`config.mk`:
```
export PLATFORM = asap7
export DESIGN_NAME = bit_to_word_fifo
export DESIGN_NICKNAME = d
export VERILOG_FILES = /design/src/rtl/bit_to_word_fifo.sv
export SDC_FILE = /design/constraint.sdc
export NUM_CORES = 1
export LEC_CHECK = 0
export BUFFER_PORTS_ARGS = -buffer_cell BUFx2_ASAP7_75t_R
export CAP_MARGIN = 20
export CORE_UTILIZATION = 50
export CORNER = BC
export CTS_BUF_LIST = BUFx8_ASAP7_75t_R
export DETAILED_ROUTE_END_ITERATION = 12
export GPL_TIMING_DRIVEN = 1
export PLACE_DENSITY = 0.7
export SETUP_SLACK_MARGIN = 40.0
export SYNTH_ARGS = -nofsm -noshare
export SYNTH_HDL_FRONTEND = slang
export SYNTH_SLANG_ARGS = --single-unit
```
`constraint.sdc`:
```
# times in ps, capacitances in fF
create_clock -name i_clk -period 210 [get_ports i_clk]
set_input_delay 0 -clock i_clk [delete_from_list [all_inputs] [get_ports i_clk]]
set_output_delay 0 -clock i_clk [all_outputs]
set_load 2 [all_outputs]
```
`src/rtl/bit_to_word_fifo.sv`:
```
// Packs an i_ce-qualified serial bit stream into DW-bit words (LSB first) and
// buffers them in a small first-word-fall-through FIFO with a sticky overflow flag.
module bit_to_word_fifo #(
  parameter int DW      = 8,
  parameter int LGDEPTH = 2
) (
  input  logic               i_clk,
  input  logic               i_reset,
  input  logic               i_ce,
  input  logic               i_data,
  output logic               o_valid,
  output logic [DW-1:0]      o_data,
  input  logic               i_ready,
  output logic [LGDEPTH:0]   o_fill,
  output logic               o_overflow
);

  localparam int DEPTH = 1 << LGDEPTH;
  localparam int CW    = $clog2(DW);

  logic [CW-1:0]      bit_cnt;
  logic [DW-1:0]      sreg;
  logic [DW-1:0]      word_nxt;
  logic [DW-1:0]      mem [DEPTH];
  logic [LGDEPTH-1:0] rd_ptr;
  logic [LGDEPTH-1:0] wr_ptr;
  logic [LGDEPTH:0]   fill_nxt;
  logic               word_done;
  logic               full;
  logic               pop;
  logic               push_ok;

  // Current word with the incoming bit merged in, so the completing bit lands in the pushed word.
  always_comb begin
    word_nxt          = sreg;
    word_nxt[bit_cnt] = i_data;
  end

  assign word_done = i_ce && (bit_cnt == CW'(DW - 1));
  assign full      = (o_fill == (LGDEPTH + 1)'(DEPTH));
  assign pop       = o_valid && i_ready;
  // A pop in the same cycle frees a slot, so a push into a full FIFO still succeeds.
  assign push_ok   = word_done && (!full || pop);

  always_comb begin
    fill_nxt = o_fill;
    if (push_ok && !pop)
      fill_nxt = o_fill + (LGDEPTH + 1)'(1);
    else if (!push_ok && pop)
      fill_nxt = o_fill - (LGDEPTH + 1)'(1);
  end

  always_ff @(posedge i_clk) begin
    if (i_reset) begin
      bit_cnt    <= '0;
      sreg       <= '0;
      rd_ptr     <= '0;
      wr_ptr     <= '0;
      o_fill     <= '0;
      o_valid    <= 1'b0;
      o_overflow <= 1'b0;
      for (int i = 0; i < DEPTH; i++)
        mem[i] <= '0;
    end else begin
      if (i_ce) begin
        sreg    <= word_nxt;
        bit_cnt <= word_done ? '0 : bit_cnt + CW'(1);
      end
      if (push_ok) begin
        mem[wr_ptr] <= word_nxt;
        wr_ptr      <= wr_ptr + LGDEPTH'(1);
      end
      if (pop)
        rd_ptr <= rd_ptr + LGDEPTH'(1);
      if (word_done && full && !pop)
        o_overflow <= 1'b1;
      o_fill  <= fill_nxt;
      o_valid <= (fill_nxt != '0);
    end
  end

  assign o_data = mem[rd_ptr];

endmodule
```
# [Yosys cells after proc, flatten, opt, wreduce, memory -nomap -nowiden]
# Memories as Yosys holds them, arrays and structs flattened. A register that Yosys moved wholly into a read port is not among the register bits.
# Index checks and enable logic that the tools add are counted.
[word_totals] register_bits=20 memories=1 output_inout_bits=13 input_bits=5 latch_bits=0 mem_bits_rw=32 rom_bits=0
[classes] n_addsub=5 n_mul=0 order_cmp=2 reduce_logical=14 eq_ne=2 shift=0 mux=16 n_div=0 bitwise=0
[memory_table] name="mem" words=4 word_bits=8 rd=1 rd_ports_with_merged_regs=1 wr=4 line_no="24" text="logic [DW-1:0] mem [DEPTH];"
[ops] operator="3-bit two-way mux" n=3
[ops] operator="8-bit bitwise mux" n=1
[ops] operator="1-bit logical AND" n=8
[ops] operator="8-bit two-way mux" n=1
[ops] operator="8-bit OR reduction" n=1
[ops] operator="1-bit two-way mux" n=7
[ops] operator="3-bit by 1-bit adder with 3-bit output, second input constant" n=2
[ops] operator="3-bit equality test, second input constant" n=2
[ops] operator="2-bit two-way mux" n=3
[ops] operator="2-bit by 1-bit adder with 2-bit output, second input constant" n=2
[ops] operator="3-bit by 4-bit < comparator with 1-bit output, second input constant" n=1
[ops] operator="1-bit demux with 3-bit select" n=1
[ops] operator="3-bit by 1-bit >= comparator with 1-bit output, second input constant" n=1
[ops] operator="1-bit zero test" n=3
[ops] operator="3-bit nonzero test" n=1
[ops] operator="3-bit by 1-bit subtractor with 3-bit output, second input constant" n=1
[ops] operator="1-bit logical OR" n=1

# [Depth between registers and ports, before layout]
[logic_depth] depth_word=9 depth_mapped=7 ltp_nobuf=5

# [Worst setup path after synthesis]
# OpenSTA, ideal clock, no wires.
[synth_timing] kind="flip-flop to flip-flop" startpoint="register o_fill[2]" endpoint="memory mem[0][0]" arrival_time_ps=193.7 required_time_ps=202.9 slack_ps=9.3 path_stages_with_launch=8 setup_ps=7.1 path_cell_list="DFFHQNx1 INVx3 OA211x2 BUFx6f OR5x1 BUFx6f AND3x1 AO21x2"
[synth_rtl] item="start, declared" line_no="14" text="output logic [LGDEPTH:0] o_fill,"
[synth_rtl] item="start signal, assigned" line_no="77" text="o_fill <= fill_nxt;"
[synth_rtl] item="end, declared" line_no="24"

==> run metrics <==
flop2flop setup slack=31 ps; global placement routability congestion=0.546; Worst Path Arrival=204 ps; RSZ-0062 raised after global routing=true; measured slew at the worst slew-check pin=70.1 ps; dpl hpwl=460 um; final wirelength=685 um; Die Ht=10.9 um; Setup crit end kind=register; clock transition at the registers of the reported paths=14 ps; vias in the first global route=2401; Fin Hold WS=3.26 ps; Worst Clk Skew=1.81 ps; synthesized instance count=316; pre-CTS WS=12.9 ps; family with the most delay on the worst path=simple AND/OR/NAND/NOR gates; M2 wire length=283 um; Setup CP Type=register to register; Crit path required time=235 ps; fraction of layout cells with a size suffix above 1=36.3%; setup violators final=0; Placed Cells=384; IO buf count=17; M4 Routed Length=51 um; non-filler cells, final=406; Synthesized Nets=321; PD cells=19200 mW/mm2; Max Buffers Root-to-Sink=2; row count=32; Worst R2R Start=o_fill[0]$_SDFF_PP0_; clock sink total=54; latest clock arrival within the worst-skew pair=37 ps; CP Max Fanout=7; asr flop ratio synth=0%; Hold Crit Start=i_data; worst path cell trace=AND2x2 -> OA211x2 -> OR2x2 -> OR4x2 -> OAI22x1; post-DR vias/cell=6.72; number of synthesized register bits=54; Routed Antenna Nets=0; initial DRC count=66; DRT Pass-1 Iters=3; per-cell routed wire length=1.69 um; Max transition margin=78.1%; kind of path behind the tightest hold check=input pin to register; Clock Tree Root=BUFx8; Post-Syn Area=39.7 um2; final hold vios=0; Syn Area/Cell=0.126 um2; CTS tree=done; ys flop type=DFFHQNx1; most common cell in the netlist=DFFHQNx1; TritonCTS Buffers=5; pin count of the biggest net entering global routing=33; area occupied by multi-input gates=20.3 um2; grt ovf=0; YS warnings=1; Layout area overhead=13.2%; fill cell count=418; Worst setup startpoint=o_fill[0]$_SDFF_PP0_; synth top area cells=DFFHQNx1, AO21x1, OA211x2; Slowest-stage cell, CP=OR4x2; via count=2730; Buf+Inv Stages, Crit Path=0; Synth top area share=39.7%; Yosys top cell by area=DFFHQNx1; I/O pin count=18; Die ar.=119 um2; first-pass GRT wire length=1070 um; outcome=completed; fmax=5580 MHz; DRC=0; nets=347; maximum vdd drop=5.94 mV; core area=76.5 um2; Max Slew Vio Count=0; Worst path max stage delay=41 ps; Final period util=85.4%; synth unique cells=27; CP Launch Type=register; Starting Density=51.9%; dpl cell area=41.8 um2; Reg area=15.8 um2; setup_tns=0 ps; Min Clock Period, post-route=179 ps; Post-synth top cells=DFFHQNx1, INVx1, AO21x1; max cap viols=0; sequential area share after synthesis=39.7%; width of the die=10.9 um; cell area after layout=45.0 um2; final antenna diode count=0; post-route setup slack=30.6 ps; Leakage=31.7 nW; CTS H-tree lvls=2; All-Layer GR Usage=6.77%; M3 wire length=334 um
[worst reg2reg max path, stage by stage, from the launching register on]
cell	delay, ps
DFFHQNx1	38
AND2x2	19
OA211x2	32
OR2x2	21
OR4x2	41
OAI22x1	16
[metal layers]
layer | vias up | track usage, % | part of all wire [%]
M1 | 1121 | - | -
M2 | 1481 | 15.9 | 41
M3 | 109 | 13.3 | 49
M4 | 19 | 1.87 | 7.4
M5 | 0 | 1.77 | 2.2
M6 | 0 | 0 | 0
M7 | - | 0 | 0
[layout by cell type, fill, tap and decap left out, drive strengths merged]
cell    Yosys  routed
AOI21      13      13
AOI221      1       1
DFFHQN     54      54
NOR3        1       1
XOR2        1       1
OR4         5       5
OAI21       9       9
NAND2      23      23
OAI22       7       7
AND2        7       7
NOR2       18      18
BUF        24      49
AND3       23      23
OR3         8       8
OR5         3       3
OA21       19      19
AO21       30      30
OA211      18      18
XNOR2       3       3
INV        38      39
AND4        5       5
OR2         6       6
[logic make-up (layout without fill, tap and decap cells)]
| logic type | after synthesis | in the layout | share of synthesized area, % |
|---|---|---|---|
| DFF | 54 | 54 | 39.7 |
| and+or+nand+nor | 99 | 99 | 22.7 |
| buffers and inverters | 62 | 88 | 9.55 |
| AOI/OAI and AO/OA | 97 | 97 | 26.4 |
| xor gates and xnor gates | 4 | 4 | 1.62 |
[final timing paths]
check	end	depth (start not counted)
hold reg to reg	mem[3][5]$_DFFE_PP_	1
hold / removal	mem[3][0]$_DFFE_PP_	4
setup reg to reg	mem[3][7]$_DFFE_PP_	5
setup / recovery	mem[3][7]$_DFFE_PP_	5
[sequential cells by signal, summed over array words and instances, names as in the netlist, named ones only]
register,cells
mem,32
sreg,8
bit_cnt,3
o_fill,3
rd_ptr,2
wr_ptr,2
o_overflow,1
o_valid,1
[cell type report]
class / count / share of cell area [%]
Clock inverter: 1 / 0.162
Tap cell: 64 / 4.15
Multi-Input combinational cell: 200 / 45.2
Timing Repair Buffer: 43 / 9.08
Sequential cell: 54 / 35.1
Clock buffer: 6 / 2.34
Inverter: 38 / 3.92
[where the power goes]
group          internal [mW]  total, mW  switching [mW]
Combinational         0.0798      0.175          0.0950
Sequential             0.417      0.429          0.0120
Clock                  0.132      0.260           0.127
[metrics by stage]
stage / power (mW) / utilization [%]
6_report: 0.864 / 58.7
5_1_grt: 0.885 / 58.7
4_1_cts: 0.861 / 57.7
3_5_place_dp: 0.597 / 54.7
3_3_place_gp: 0.596 / 54.7
2_1_floorplan: 0.576 / -
[timing repair]
| item | in CTS | in global routing |
|---|---|---|
| setup buffers | 7 | 3 |
| pin swaps | 4 | 6 |
| hold buffers | 3 | 0 |
| endpoints found under the setup margin | 42 | 49 |
| gates cloned | 0 | 2 |
| resized for setup | 17 | 18 |
| endpoints found under the hold margin | 11 | 0 |
(Power assumes the default switching activity.)
